`src/rtl/nco_scan_ctrl.sv`:
```
// nco_scan_ctrl: frame-level sequencer for the spectrogram NCO.
// Walks V_POS over NUM_BINS bins. Each bin gets one NCO_START pulse, a
// setup wait, and a burst of SAMPLES_PER_BIN valid samples. A new bin
// starts only when the downstream is ready.
// Optional feature: define NCO_SCAN_OVERRUN_EN to add the sticky OVERRUN
// flag, which records frame triggers that arrive while the block is busy.
module nco_scan_ctrl #(
  parameter int NUM_BINS        = 272,
  parameter int SAMPLES_PER_BIN = 64,
  parameter int SAMPLE_W        = 7,
  parameter int SETUP_CYCLES    = 6
) (
  input  logic                CK,
  input  logic                RST,
  input  logic                FRAME_START,
  input  logic                DS_READY,
  output logic                NCO_START,
  output logic [8:0]          V_POS,
  output logic                SAMPLE_VALID,
  output logic [SAMPLE_W-1:0] SAMPLE_IDX,
  output logic                BIN_FIRST,
  output logic                BIN_LAST,
  output logic                FRAME_DONE,
  output logic                BUSY
`ifdef NCO_SCAN_OVERRUN_EN
  ,
  output logic                OVERRUN
`endif
);

  // The setup counter only has to reach SETUP_CYCLES-2. START accounts for
  // the first cycle of the NCO pipeline, and SETUP covers the remaining
  // SETUP_CYCLES-1 cycles.
  localparam int                  SETUP_W    = $clog2(SETUP_CYCLES) + 1;
  localparam logic [SETUP_W-1:0]  SETUP_LAST = SETUP_W'(SETUP_CYCLES - 2);
  localparam logic [SAMPLE_W-1:0] IDX_LAST   = SAMPLE_W'(SAMPLES_PER_BIN - 1);
  localparam logic [8:0]          BIN_TERM   = 9'(NUM_BINS - 1);

  typedef enum logic [2:0] {
    S_IDLE,
    S_WAIT,
    S_START,
    S_SETUP,
    S_RUN,
    S_DONE
  } state_t;

  state_t               state, state_n;
  logic [SETUP_W-1:0]   setup_cnt, setup_cnt_n;
  logic [SAMPLE_W-1:0]  idx_n;
  logic [8:0]           bin_n;

  // Next state and next counter values. Every output is a registered
  // decode of these values, so the outputs line up with the state they
  // describe.
  always_comb begin
    state_n     = state;
    setup_cnt_n = '0;
    idx_n       = '0;
    bin_n       = V_POS;
    case (state)
      S_IDLE: begin
        if (FRAME_START) begin
          state_n = S_WAIT;
          bin_n   = '0;
        end
      end
      S_WAIT: begin
        if (DS_READY) state_n = S_START;
      end
      S_START: begin
        state_n = S_SETUP;
      end
      S_SETUP: begin
        if (setup_cnt == SETUP_LAST) state_n = S_RUN;
        else                         setup_cnt_n = setup_cnt + 1'b1;
      end
      S_RUN: begin
        // The burst cannot be stalled. DS_READY is consulted only in WAIT.
        if (SAMPLE_IDX == IDX_LAST) begin
          if (V_POS == BIN_TERM) begin
            state_n = S_DONE;
          end else begin
            state_n = S_WAIT;
            bin_n   = V_POS + 9'd1;
          end
        end else begin
          idx_n = SAMPLE_IDX + SAMPLE_W'(1);
        end
      end
      S_DONE: begin
        state_n = S_IDLE;
      end
      default: begin
        state_n = S_IDLE;
      end
    endcase
  end

  // State, counters and registered outputs. Reset abandons any burst in
  // progress, and no FRAME_DONE is produced for it.
  always_ff @(posedge CK) begin
    if (RST) begin
      state        <= S_IDLE;
      setup_cnt    <= '0;
      SAMPLE_IDX   <= '0;
      V_POS        <= '0;
      NCO_START    <= 1'b0;
      SAMPLE_VALID <= 1'b0;
      BIN_FIRST    <= 1'b0;
      BIN_LAST     <= 1'b0;
      FRAME_DONE   <= 1'b0;
      BUSY         <= 1'b0;
    end else begin
      state        <= state_n;
      setup_cnt    <= setup_cnt_n;
      SAMPLE_IDX   <= idx_n;
      V_POS        <= bin_n;
      NCO_START    <= (state_n == S_START);
      SAMPLE_VALID <= (state_n == S_RUN);
      BIN_FIRST    <= (state_n == S_RUN) && (idx_n == '0);
      BIN_LAST     <= (state_n == S_RUN) && (idx_n == IDX_LAST);
      FRAME_DONE   <= (state_n == S_DONE);
      BUSY         <= (state_n != S_IDLE);
    end
  end

`ifdef NCO_SCAN_OVERRUN_EN
  // Sticky record of a trigger that was dropped because a frame was running.
  always_ff @(posedge CK) begin
    if (RST)                      OVERRUN <= 1'b0;
    else if (FRAME_START && BUSY) OVERRUN <= 1'b1;
  end
`endif

endmodule
```
`config.mk`:
```
export PLATFORM = ihp-sg13g2
export DESIGN_NAME = nco_scan_ctrl
export DESIGN_NICKNAME = d
export VERILOG_FILES = /design/src/rtl/nco_scan_ctrl.sv
export SDC_FILE = /design/constraint.sdc
export NUM_CORES = 1
export LEC_CHECK = 0
export ABC_CLOCK_PERIOD_IN_PS = 3100
export BUFFER_PORTS_ARGS = -buffer_cell sg13g2_buf_4
export CAP_MARGIN = 0
export CORE_ASPECT_RATIO = 0.6
export CORE_MARGIN = 20
export CORE_UTILIZATION = 40
export DETAILED_ROUTE_END_ITERATION = 16
export PLACE_DENSITY = 0.65
export REMOVE_ABC_BUFFERS = 1
export SKIP_CTS_REPAIR_TIMING = 1
export SLEW_MARGIN = 15
export SYNTH_ARGS = -nofsm -noshare
export SYNTH_HDL_FRONTEND = slang
export SYNTH_SLANG_ARGS = --single-unit
```
`constraint.sdc`:
```
create_clock -name CK -period 3.1 [get_ports CK]
set_clock_uncertainty 0.05 [all_clocks]
set_input_delay 0.155 -clock CK [delete_from_list [all_inputs] [get_ports CK]]
set_output_delay 0.155 -clock CK [all_outputs]
set_load 0.1 [all_outputs]
```
`ihp-sg13g2_excerpts/config.mk`:
```
# Some lines of ihp-sg13g2/config.mk
# The design's config.mk overrides what is set with ?=.
export DONT_USE_CELLS += \
sg13g2_lgcp_1 \
sg13g2_sighold \
sg13g2_slgcp_1 \
sg13g2_dfrbp_2
export MIN_ROUTING_LAYER    ?= Metal2
export MAX_ROUTING_LAYER    ?= Metal5
```
`ihp-sg13g2_excerpts/tech.lef`:
```
# Some lines of ihp-sg13g2/lef/sg13g2_tech.lef
LAYER Metal2
  TYPE ROUTING ;
  DIRECTION VERTICAL ;
  PITCH 0.48 ;
  WIDTH 0.20 ;
END Metal2
LAYER Metal3
  TYPE ROUTING ;
  DIRECTION HORIZONTAL ;
  PITCH 0.42 ;
  WIDTH 0.20 ;
END Metal3
LAYER Metal4
  TYPE ROUTING ;
  DIRECTION VERTICAL ;
  PITCH 0.48 ;
  WIDTH 0.20 ;
END Metal4
LAYER Metal5
  TYPE ROUTING ;
  DIRECTION HORIZONTAL ;
  PITCH 0.42 ;
  WIDTH 0.20 ;
END Metal5
# Some lines of ihp-sg13g2/lef/sg13g2_stdcell.lef
SITE CoreSite
  CLASS CORE ;
  SIZE 0.48 BY 3.78 ;
END CoreSite
```
`ihp-sg13g2_excerpts/setRC.tcl`:
```
# Some lines of ihp-sg13g2/setRC.tcl
# Resistance in kohm and capacitance in pF, per um of wire. Final timing uses extracted values instead.
set_layer_rc -layer Metal2 -resistance 2.53519E-03 -capacitance 1.69121E-04
set_layer_rc -layer Metal3 -resistance 1.54329E-03 -capacitance 1.82832E-04
set_layer_rc -layer Metal4 -resistance 6.31424E-04 -capacitance 1.66454E-04
set_layer_rc -layer Metal5 -resistance 6.84051E-04 -capacitance 8.57431E-05
set_wire_rc -signal -resistance 2.07259E-03 -capacitance 1.73072E-04
set_wire_rc -clock -resistance 2.48603E-03 -capacitance 1.44812E-04
```
`ihp-sg13g2_excerpts/cells.lib`:
```
/* An excerpt, not the whole library; the values are those that the flow read. It holds, for a
   selection of cell families, the type with the most total area after synthesis of run 1. Some
   cells of the worst setup path after synthesis of run 1 are included. Some of that path's arcs
   have their delay table, in full. Everything else is left out. */
/* ihp-sg13g2/lib/sg13g2_stdcell_typ_1p20V_25C.lib */
library (sg13g2_stdcell_typ_1p20V_25C) {
  delay_model : table_lookup;
  capacitive_load_unit (1,pf);
  leakage_power_unit : "1pW";
  time_unit : "1ns";
  voltage_unit : "1V";
  nom_temperature : 25;
  nom_voltage : 1.2;
  operating_conditions (sg13g2_stdcell_typ_1p20V_25C) {
    process : 1;
    temperature : 25;
    voltage : 1.2;
  }
  lu_table_template (TIMING_DELAY_7x7ds1) {
    variable_1 : input_net_transition;
    variable_2 : total_output_net_capacitance;
  }
  cell (sg13g2_a21oi_1) {
    area : 9.072;
    cell_leakage_power : 114.477;
    pin (Y) {
      direction : "output";
      function : "!((A1*A2)+B1)";
      max_capacitance : 0.3;
      timing () {
        related_pin : "A2";
        timing_sense : negative_unate;
        timing_type : combinational;
        cell_fall (TIMING_DELAY_7x7ds1) {
          index_1 ("0.0186, 0.0966, 0.174, 0.3294, 0.6408, 1.263, 2.5074");
          index_2 ("0.001, 0.0234, 0.039, 0.0648, 0.108, 0.18, 0.3");
          values ( \
            "0.0437264, 0.138243, 0.202253, 0.307777, 0.484323, 0.777835, 1.26719", \
            "0.0725252, 0.175583, 0.240124, 0.345771, 0.522307, 0.816419, 1.30523", \
            "0.0914559, 0.207923, 0.275062, 0.381905, 0.558629, 0.85247, 1.34211", \
            "0.117786, 0.261257, 0.336195, 0.449849, 0.629933, 0.924408, 1.41415", \
            "0.153592, 0.344823, 0.436272, 0.566693, 0.762833, 1.06775, 1.55973", \
            "0.200996, 0.46861, 0.587389, 0.752247, 0.983912, 1.32493, 1.84301", \
            "0.265774, 0.637842, 0.805929, 1.027, 1.32473, 1.73945, 2.33171" \
          );
        }
      }
    }
    pin (A1) {
      direction : "input";
      capacitance : 0.00301392;
    }
    pin (A2) {
      direction : "input";
      capacitance : 0.00304949;
    }
    pin (B1) {
      direction : "input";
      capacitance : 0.00287829;
    }
  }
  cell (sg13g2_dfrbpq_1) {
    area : 48.9888;
    cell_leakage_power : 510.516;
    pin (Q) {
      direction : "output";
      function : "IQ";
      max_capacitance : 0.3;
      timing () {
        related_pin : "CLK";
        timing_sense : non_unate;
        timing_type : rising_edge;
        cell_rise (TIMING_DELAY_7x7ds1) {
          index_1 ("0.0186, 0.0966, 0.174, 0.3294, 0.6408, 1.263, 2.5074");
          index_2 ("0.001, 0.0234, 0.039, 0.0648, 0.108, 0.18, 0.3");
          values ( \
            "0.156312, 0.221556, 0.264872, 0.336742, 0.456284, 0.655461, 0.98727", \
            "0.193883, 0.259702, 0.303134, 0.374646, 0.494267, 0.693571, 1.02603", \
            "0.219552, 0.28525, 0.328671, 0.400172, 0.519756, 0.718981, 1.05283", \
            "0.258003, 0.323679, 0.367198, 0.438686, 0.558207, 0.75734, 1.0894", \
            "0.313349, 0.378983, 0.422406, 0.494019, 0.613563, 0.812697, 1.14462", \
            "0.389671, 0.455303, 0.498808, 0.570266, 0.689911, 0.889149, 1.22102", \
            "0.492522, 0.55849, 0.601935, 0.673454, 0.793027, 0.992345, 1.32417" \
          );
        }
      }
    }
    pin (CLK) {
      direction : "input";
      capacitance : 0.00276968;
    }
    pin (D) {
      direction : "input";
      capacitance : 0.00141962;
    }
    pin (RESET_B) {
      direction : "input";
      capacitance : 0.00508666;
    }
    ff (IQ,IQN) {
      clear : "RESET_B'";
      clocked_on : "CLK";
      next_state : "D";
    }
  }
  cell (sg13g2_nor2_1) {
    area : 7.2576;
    cell_leakage_power : 82.9235;
    pin (Y) {
      direction : "output";
      function : "!(A+B)";
      max_capacitance : 0.3;
    }
    pin (A) {
      direction : "input";
      capacitance : 0.00304068;
    }
    pin (B) {
      direction : "input";
      capacitance : 0.00291906;
    }
  }
}
```
---- Word level (Yosys, flattened, before mapping) ----
Cells that the tools add are included.
storage, ports and cells
  output and inout bits ................... 22
  input bits .............................. 4
  register bits ........................... 29
operators by class
  equality and inequality tests ........... 14
  add/sub/neg operators ................... 3
  bitwise logic cells ..................... 1
  reduce and logical (&&, ||, !) cells .... 8
  multiplexer cells ....................... 12
operators by type and width
  cell                                                             count
  9-bit 2-to-1 mux                                                 3
  9-bit one-hot mux with 2 select lines                            1
  3-bit 2-to-1 mux                                                 5
  3-bit one-hot mux with 5 select lines                            1
  7-bit by 6-bit == test with 1-bit output, second input constant  2
  7-bit 2-to-1 mux                                                 2
  9-bit by 1-bit adder with 9-bit output, second input constant    1
  3-bit by 2-bit == test with 1-bit output, second input constant  3
  3-bit == test, second input constant                             3
  9-bit == test, second input constant                             1
  7-bit by 1-bit adder with 7-bit output, second input constant    1
  7-bit logical NOT                                                1
  2-bit != test, second input constant                             3
  4-bit by 1-bit adder with 4-bit output, second input constant    1
  4-bit by 3-bit == test with 1-bit output, second input constant  1
  4-bit AND reduction                                              1
  3-bit by 1-bit == test with 1-bit output, second input constant  1
  3-bit logical NOT                                                1
  3-bit nonzero test                                               1
  3-bit OR reduction                                               1
  1-bit logical AND                                                2
  2-bit nonzero test                                               1
  1-bit inverter                                                   1

---- Longest topological paths before layout ----
Gate-level depths: netlist of run 1.
  depth after elaboration ................. 6
  depth in mapped cells ................... 6
  gate-level depth less buffers ........... 5

---- Least setup slack after synthesis of run 1 ----
No wires, ideal clock.
  path type ............................... reg2reg
  start point ............................. reg SAMPLE_IDX[0]
  end point ............................... reg V_POS[4]
  period minus slack after synthesis ...... 1.465 ns
  path buffers ............................ 0
  cell stages (with the launch flop) ...... 6
  setup slack ............................. 1.635 ns
  arrival time ............................ 1.289 ns
  cells stage by stage .................... dfrbpq_1 > nand4_1 > or2_1 > nor4_2 > a21oi_1 > a21oi_1
between the ends
  word-level cells in the longest chain between the ends .. 3
ends and longest elaborated chain
  what                                      RTL line  text
  start, declared                           20        output logic [SAMPLE_W-1:0] SAMPLE_IDX,
  start signal, assigned                    117       SAMPLE_IDX <= idx_n;
  7-bit by 6-bit == test with 1-bit output  80        if (SAMPLE_IDX == IDX_LAST) begin
  2-bit != test (no source line)            -
  4-bit AND reduction (no source line)      -
  end signal, assigned                      118       V_POS <= bin_n;
  end, declared                             18        output logic [8:0] V_POS,
Every way passes these cells.
A chain may end at the register's enable or synchronous reset.

---- Worst setup path in the final report of run 1 ----
  start point ............................. reg state[0]
  end point ............................... reg V_POS[4]
between the ends
  word-level cells in the longest chain between the ends .. 3
ends and longest elaborated chain
  what                                                                  RTL line  text
  start, declared                                                       48        state_t state, state_n;
  start signal, assigned                                                115       state <= state_n;
  3-bit == test or 3-bit logical NOT (tied branches)                    61        case (state)
  2-bit != test (no source line) or 2-bit nonzero test (tied branches)  -
  4-bit AND reduction (no source line)                                  -
Parallel ways exist; a longest one is shown, timed or not.

---- Cells and area after synthesis of run 1, for the excerpt's cell types ----
instances and area
  library cell      count  area of all instances (µm²)
  dfrbpq_1          29     1420.7
  nor2_1            18     130.6
  a21oi_1           11     99.8
  other types (24)  104    1008.6
  all cells         162    2659.7

---- Worst setup path after synthesis of run 1, arc by arc ----
No wires, ideal clock.
launch
  path type ............................... reg2reg
  launch clock arrival .................... 0.0000 ns
arc by arc
  library cell  arc     edges       slew at the input (ns)  output load (pF)  cell delay (ns)  arrival at the output (ns)
  dfrbpq_1      CLK->Q  rise->rise  0.0000                  0.1230            0.4886           0.4886
  nand4_1       B->Y    rise->fall  0.5025                  0.0086            0.2492           0.7378
  or2_1         A->X    fall->fall  0.1977                  0.0114            0.1787           0.9165
  nor4_2        C->Y    fall->rise  0.0552                  0.0155            0.1900           1.1066
  a21oi_1       A2->Y   rise->fall  0.2046                  0.0028            0.1065           1.2130
  a21oi_1       B1->Y   fall->rise  0.1036                  0.0014            0.0756           1.2886
at the end point
  arrival time ............................ 1.2886 ns
  required time ........................... 2.9233 ns
  setup slack ............................. 1.6347 ns

==> impl_metrics.tcl, run 1 <==
set metrics [dict create \
    outcome "completed" \
    rsz0062_at_grt "no" \
    drv_fanout 0 \
    syn_inst 162 \
    path_clk_slew_ns 0.04 \
    yosysTopAreaCellShare_pct 53.4 \
    ys_warn_count 1 \
    synth_area_leaders "dfrbpq_1, nor2_1, a21oi_1, o21ai_1, nand2_1" \
    yosysTopAreaCell "dfrbpq_1" \
    n_tap_cell 0 \
    port_buffers 25 \
    slowest_delay_ns 0.31 \
    dr_wl_metal3_mm 2.38 \
    cts_tree "built" \
    io_pins 26 \
    fin_area_um2 3370 \
    synth.avg_cell_area_um2 16.4 \
    syn2layout_area_growth_pct 26.8 \
    vias 1298 \
    critical_path_class "register to register" \
    gr-total-overflow 0 \
    worstPathRequired_ns 3.15 \
    routed_via_density 5.72 \
    yosys.cell_count.top_type "dfrbpq_1" \
    finish.utilization_pct 53.3 \
    root_buffer "buf_4" \
    critPathLaunchType "register" \
    seq_area_frac_synth_pct 53.4 \
    layout_min_cycle_time_ns 1.35 \
    num_antenna_cells 0 \
    nets 230 \
    holdCritPathClass "input pin to register" \
    drt_iter0_drc 126 \
    drive_above_1_share_pct 16.7 \
    power.leakage_nw 199 \
    slew_headroom_pct 84.6 \
    wl_metal4_um 203 \
    die_x_um 145 \
    synth_common_cells "dfrbpq_1, nor2_1, inv_1" \
    crit_path_end_kind "register" \
    htreeDepth 3 \
    wirelength_mm 4.97 \
    antenna_found_initial 0 \
    path_delay_family "simple AND/OR/NAND/NOR gates" \
    cts_buffers 9 \
    grt_pass1_vias 1342 \
    finalSetupViolCount 0 \
    place_hpwl_mm 3.84 \
    die_h_um 103 \
    cp_max_fo 8 \
    yosys_most_used_dff "dfrbpq_1" \
    synthDistinctLibCells 27 \
    start_util_pct 42.0 \
    cts.sinks 29 \
    cpMostUsedCell "a21oi_1" \
    max_cap_viol_count 0 \
    ir_drop_mv 2.07 \
    max_freq_mhz 738 \
    insertion_delay_ns 0.22 \
    cts_max_path_buffers 2 \
    ant_nets 0 \
    ys_ff_latch 29 \
    rows 16 \
    core-area_um2 6330 \
    cpMaxStageDelayCell "nor4_2" \
    track_usage_pct 5.07 \
    path_cells "nor2_2 -> nand3_1 -> nor4_2 -> a21oi_1 -> a21oi_1" \
    drc_errors 0 \
    firstDrtPassIters 4 \
    dpl-instance-area_um2 3230 \
    hold_viol 0 \
    drv_slew 0 \
    finalSetupTns_ns 0 \
    drt-wirelength-per-cell_um 21.9 \
    grt_max_degree 9 \
    metal2Wirelength_mm 2.39 \
    netlist_area_um2 2660 \
    finalCritPeriodShare_pct 43.7 \
    tightest_slew_ns 0.387 \
    gp_congestion 0.533 \
    powerDensity_nw_per_um2 226 \
    cp_data_arrival_time_ns 1.40 \
    grt_pass1_wl_mm 8.32 \
    dieArea_um2 15000 \
    path_buf_inv 0 \
]
## worst paths after layout
path | start | to | slack, ns | depth (start not counted)
worst max-delay path | state[0] | V_POS[4] | 1.75 | 5
worst min-delay path | RST | BUSY | 0.04 | 2
worst max register to register | state[0] | V_POS[4] | 1.75 | 5
worst min register to register | setup_cnt[0] | setup_cnt[0] | 0.28 | 1
## state kept, by name, indices dropped and copies added (netlist names)
signal,cells
setup_cnt,4
NCO_START,1
state,3
BUSY,1
SAMPLE_IDX,7
BIN_LAST,1
BIN_FIRST,1
SAMPLE_VALID,1
FRAME_DONE,1
V_POS,9
## routing by layer
layer / GRT usage [%] / part of all wire (%) / up-vias
Metal5: 0 / 0 / -
Metal4: 0.157 / 4.1 / 0
Metal3: 8.40 / 48 / 49
Metal2: 12.2 / 48 / 563
Metal1: - / - / 686
## area by class of cell
class,instances,area [um^2]
flip-flops and latches,29,1420
fillers,367,2960
clock buffers,9,131
inverters,14,76.2
clock inverters,3,16.3
tie cells,29,210
repair buffers,26,370
multi-input cells,117,1150
## placed cells by master, fill, tap and decap left out
cell type,n
buf_4,34
dfrbpq_1,29
tiehi,29
nor2_1,18
inv_1,17
nand2_1,12
a21oi_1,11
o21ai_1,10
nand3_1,8
and2_1,7
nand4_1,6
nor4_1,6
xor2_1,5
nor3_1,5
a22oi_1,5
nor2b_1,3
nand2b_1,3
a21o_1,3
xnor2_1,3
and4_1,2
or2_1,2
nand3b_1,2
nor4_2,2
nor2_2,1
a221oi_1,1
nand2_2,1
and3_1,1
buf_1,1
## cell families after synthesis
| group | count (synthesis) | share of synthesized area [%] |
|---|---|---|
| XOR/XNOR | 8 | 4.37 |
| AND/OR/NAND/NOR | 79 | 27.6 |
| other | 1 | 0.273 |
| AO/OA/AOI/OAI | 30 | 11.2 |
| buffers and inverters | 15 | 3.14 |
| flip-flops | 29 | 53.4 |
## through the flow
step | std cells | setup slack, ns | power, mW | hold WS [ns]
after floorplan | 189 | 1.63 | 0.551 | 0.158
after global placement | 215 | 1.85 | 0.562 | 0.264
after detailed placement | 215 | 1.78 | 0.563 | 0.265
after CTS | 227 | 1.77 | 0.770 | 0.0276
after global routing | 227 | 1.63 | 0.791 | 0.0239
final | 227 | 1.75 | 0.761 | 0.0360
## where the power goes
part           internal [mW]  switching [mW]
combinational         0.0119          0.0282
sequential             0.513         0.00497
clock                  0.109          0.0941
(Power assumes the default switching activity.)
==> run 2, diff against run 1 <==
ABC_CLOCK_PERIOD_IN_PS = 1200   (was 3100)
PLACE_DENSITY = 0.67   (was 0.65)
clock period = 1.2 ns   (was 3.1 ns; I/O delays follow)
==> impl_metrics.tcl, run 2 (same netlist as run 1, synthesis figures left out) <==
set metrics [dict create \
    port_buffers 25 \
    powerDensity_nw_per_um2 535 \
    netSwitchingPower_mw 0.320 \
    dp_slack_ns 0.0223 \
    io_pins 26 \
    final_cell_mix "buf_4, tiehi, dfrbpq_1, buf_1" \
    cts_max_path_buffers 2 \
    drv_slew 0 \
    gr-total-overflow 0 \
    top_regs "V_POS x9, SAMPLE_IDX x7, setup_cnt x4" \
    insertion_delay_ns 0.22 \
    outcome "completed" \
    hold_viol 0 \
    finalSetupViolCount 0 \
    fin_area_um2 3670 \
    cp_data_arrival_time_ns 1.15 \
    stdcell_count 256 \
    cts_buffers 9 \
    track_usage_pct 4.93 \
    grt_pass1_vias 1379 \
    start_util_pct 42.0 \
    pwr-share-comb_pct 6.0 \
    max_cap_viol_count 0 \
    firstDrtPassIters 4 \
    routed_via_density 5.14 \
    sw_frac_of_total_pct 16.3 \
    rsz0062_at_grt "yes" \
    die_x_um 145 \
    dieArea_um2 15000 \
    crit_path_end_kind "register" \
    final_common_cell "buf_4" \
    path_clk_slew_ns 0.04 \
    rows 16 \
    finalSetupTns_ns 0 \
    ant_nets 0 \
    largest_reg_flops 9 \
    cts.sinks 29 \
    max_freq_mhz 896 \
    power.share.clock_pct 26.1 \
    critPathLaunchType "register" \
    core-area_um2 6330 \
    grt_max_degree 9 \
    nets 259 \
    dpl-instance-area_um2 3400 \
    drc_errors 0 \
    power.leakage_nw 183 \
    tightest_slew_ns 0.184 \
    internal-power_mw 1.64 \
    fillCellCount 355 \
    finalCritPeriodShare_pct 93.0 \
    n_tap_cell 0 \
    drt_iter0_drc 60 \
    critical_path_class "register to register" \
    syn2layout_area_growth_pct 38.1 \
    finish.utilization_pct 58.0 \
    setup_ws_ns 0.0842 \
    worstPathRequired_ns 1.24 \
    regMostFlops "V_POS" \
    die_h_um 103 \
    ir_drop_mv 4.26 \
    drv_fanout 0 \
    holdCritPathClass "input pin to register" \
    grt_pass1_wl_mm 8.14 \
    layout_min_cycle_time_ns 1.12 \
    vias 1316 \
    wirelength_mm 4.77 \
    slew_headroom_pct 92.7 \
    gp_congestion 0.517 \
    htreeDepth 3 \
    num_antenna_cells 0 \
    drt-wirelength-per-cell_um 18.6 \
    antenna_found_initial 0 \
    drive_above_1_share_pct 19.9 \
    root_buffer "buf_4" \
    cts_tree "built" \
    dp.cells 239 \
    pwr-share-seq_pct 67.9 \
    place_hpwl_mm 3.83 \
    cp_max_fo 5 \
]
-- run 2: area by class of cell --
cell class                 instances  area (um^2)  share of cell area (%)
multi-input combinational        117         1200                    32.6
sequential                        29         1430                    38.8
clock buffer                       9          131                    3.56
timing repair buffer              55          617                    16.8
clock inverter                     3         16.3                   0.445
tie                               29          210                    5.73
inverter                          14         76.2                    2.08
-- run 2: path summary, 6_finish.rpt --
kind | startpoint | to | slack, ns | depth (start not counted)
max | SAMPLE_IDX[1] | V_POS[3] | 0.08 | 6
min | RST | state[1] | 0.01 | 3
max reg2reg | SAMPLE_IDX[1] | V_POS[3] | 0.08 | 6
min reg2reg | SAMPLE_IDX[6] | SAMPLE_IDX[6] | 0.25 | 2
-- run 2: power by group through the flow --
stage	clock [mW]	sequential [mW]	combinational (mW)
floorplan	0	1.38	0.0440
global placement	0	1.35	0.110
detailed placement	0	1.35	0.111
CTS	0.528	1.33	0.111
global route	0.571	1.33	0.128
finish	0.513	1.33	0.117
-- run 2: per-layer routing --
| layer | vias up | wire [um] | track usage [%] |
|---|---|---|---|
| Metal3 | 11 | 2410 | 8.70 |
| Metal5 | - | 0 | 0 |
| Metal1 | 749 | - | - |
| Metal2 | 556 | 2310 | 11.3 |
| Metal4 | 0 | 55 | 0 |
-- run 2: worst max-delay path, cell delays in order, from the launching register on --
cell and delay [ns]:
dfrbpq_2 0.19, nand4_1 0.13, or2_1 0.18, nor4_2 0.15, buf_2 0.14, nand2b_1 0.07, a22oi_1 0.08
-- run 2: through the flow --
stage               hold slack [ns]  total power, mW
CTS                         -0.0627             1.97
detailed placement            0.173             1.46
finish                       0.0141             1.96
global route                0.00162             2.03
global placement              0.174             1.46
floorplan                    0.0627             1.42
==> run 3, diff against run 2 <==
RECOVER_POWER = 50   (was default)
==> impl_metrics.tcl, run 3 (same netlist as run 1, synthesis figures left out) <==
set metrics [dict create \
    cts_max_path_buffers 2 \
    cp_data_arrival_time_ns 1.16 \
    critPathLaunchType "register" \
    drv_slew 0 \
    path_clk_slew_ns 0.04 \
    port_buffers 25 \
    syn2layout_area_growth_pct 32.1 \
    rsz0062_at_grt "yes" \
    finalSetupTns_ns 0 \
    finalPower_mw 1.96 \
    n_tap_cell 0 \
    r2r_slack_ns 0.08 \
    firstDrtPassIters 4 \
    finalSetupViolCount 0 \
    routed_via_density 5.20 \
    cts_tree "built" \
    final_cell_mix "buf_1, tiehi, dfrbpq_1, inv_1, nor2_1" \
    dieArea_um2 15000 \
    dpl-instance-area_um2 3400 \
    start_util_pct 42.0 \
    grt_max_degree 9 \
    final_common_cell "buf_1" \
    cts_buffers 9 \
    die_x_um 145 \
    ant_nets 0 \
    track_usage_pct 4.93 \
    drt-wirelength-per-cell_um 18.7 \
    antenna_found_initial 0 \
    crit_path_end_kind "register" \
    root_buffer "buf_4" \
    critical_path_class "register to register" \
    drv_fanout 0 \
    fin_area_um2 3510 \
    finalCritPeriodShare_pct 93.2 \
    cts.sinks 29 \
    gp_congestion 0.517 \
    grt_pass1_vias 1379 \
    rows 16 \
    finish.utilization_pct 55.5 \
    regMostFlops "V_POS" \
    die_h_um 103 \
    layout_min_cycle_time_ns 1.12 \
    drc_errors 0 \
    ir_drop_mv 5.98 \
    top_regs "V_POS x9, SAMPLE_IDX x7, setup_cnt x4" \
    slew_headroom_pct 82.7 \
    worstPathRequired_ns 1.24 \
    tightest_slew_ns 0.434 \
    holdCritPathClass "input pin to register" \
    insertion_delay_ns 0.22 \
    largest_reg_flops 9 \
    cp_max_fo 5 \
    max_cap_viol_count 0 \
    vias 1330 \
    num_antenna_cells 0 \
    grt_pass1_wl_mm 8.14 \
    place_hpwl_mm 3.83 \
    htreeDepth 3 \
    power.leakage_nw 186 \
    wirelength_mm 4.79 \
    fillCellCount 371 \
    io_pins 26 \
    gr-total-overflow 0 \
    outcome "completed" \
    nets 259 \
    core-area_um2 6330 \
    max_freq_mhz 894 \
    powerDensity_nw_per_um2 558 \
    hold_viol 0 \
    drt_iter0_drc 50 \
    drive_above_1_share_pct 11.7 \
]
==> run 3: cell count changes in the layout (fill, tap and decap cells not counted) <==
cell	previous run	this run
buf_1	24	45
buf_2	2	3
buf_4	36	14
==> run 3: path summary, 6_finish.rpt <==
check,from,cells after the start,end
worst max-delay path,SAMPLE_IDX[1],6,V_POS[3]
worst min-delay path,RST,3,state[1]
worst max register to register,SAMPLE_IDX[1],6,V_POS[3]
worst min register to register,SAMPLE_IDX[6],2,SAMPLE_IDX[6]
==> run 3: area by class of cell <==
cell class	count	area [um^2]	share of cell area (%)
tie	29	210	5.99
clock buffer	9	131	3.72
multi-input combinational	117	1200	34.0
clock inverter	3	16.3	0.465
timing repair buffer	55	459	13.1
sequential	29	1430	40.6
inverter	14	76.2	2.17
==> run 3: layer usage <==
| layer | global-route usage, % | routed length, um | up-vias |
|---|---|---|---|
| Metal4 | 0 | 66 | 2 |
| Metal3 | 8.70 | 2400 | 26 |
| Metal2 | 11.3 | 2310 | 556 |
| Metal5 | 0 | 7 | - |
| Metal1 | - | - | 746 |
==> run 3: power breakdown <==
part           total, mW  internal, mW  switching, mW
Clock              0.516         0.281          0.235
Sequential          1.33          1.33        0.00701
Combinational      0.111        0.0306         0.0806
Total               1.96          1.64          0.323
==> run 3: metrics by stage <==
stage / hold WS [ns] / cells / setup slack [ns]
2_1_floorplan: 0.0627 / 189 / -0.268
4_1_cts: -0.0627 / 251 / 0.00222
3_3_place_gp: 0.174 / 239 / 0.0619
6_report: 0.0118 / 256 / 0.0819
5_1_grt: 0.00162 / 256 / -0.0266
3_5_place_dp: 0.173 / 239 / 0.0223
==> run 3: worst max-delay path: stages, from the launching register on <==
cell and delay [ns]:
dfrbpq_2 0.19, nand4_1 0.13, or2_1 0.18, nor4_2 0.15, buf_2 0.14, nand2b_1 0.07
a22oi_1 0.08
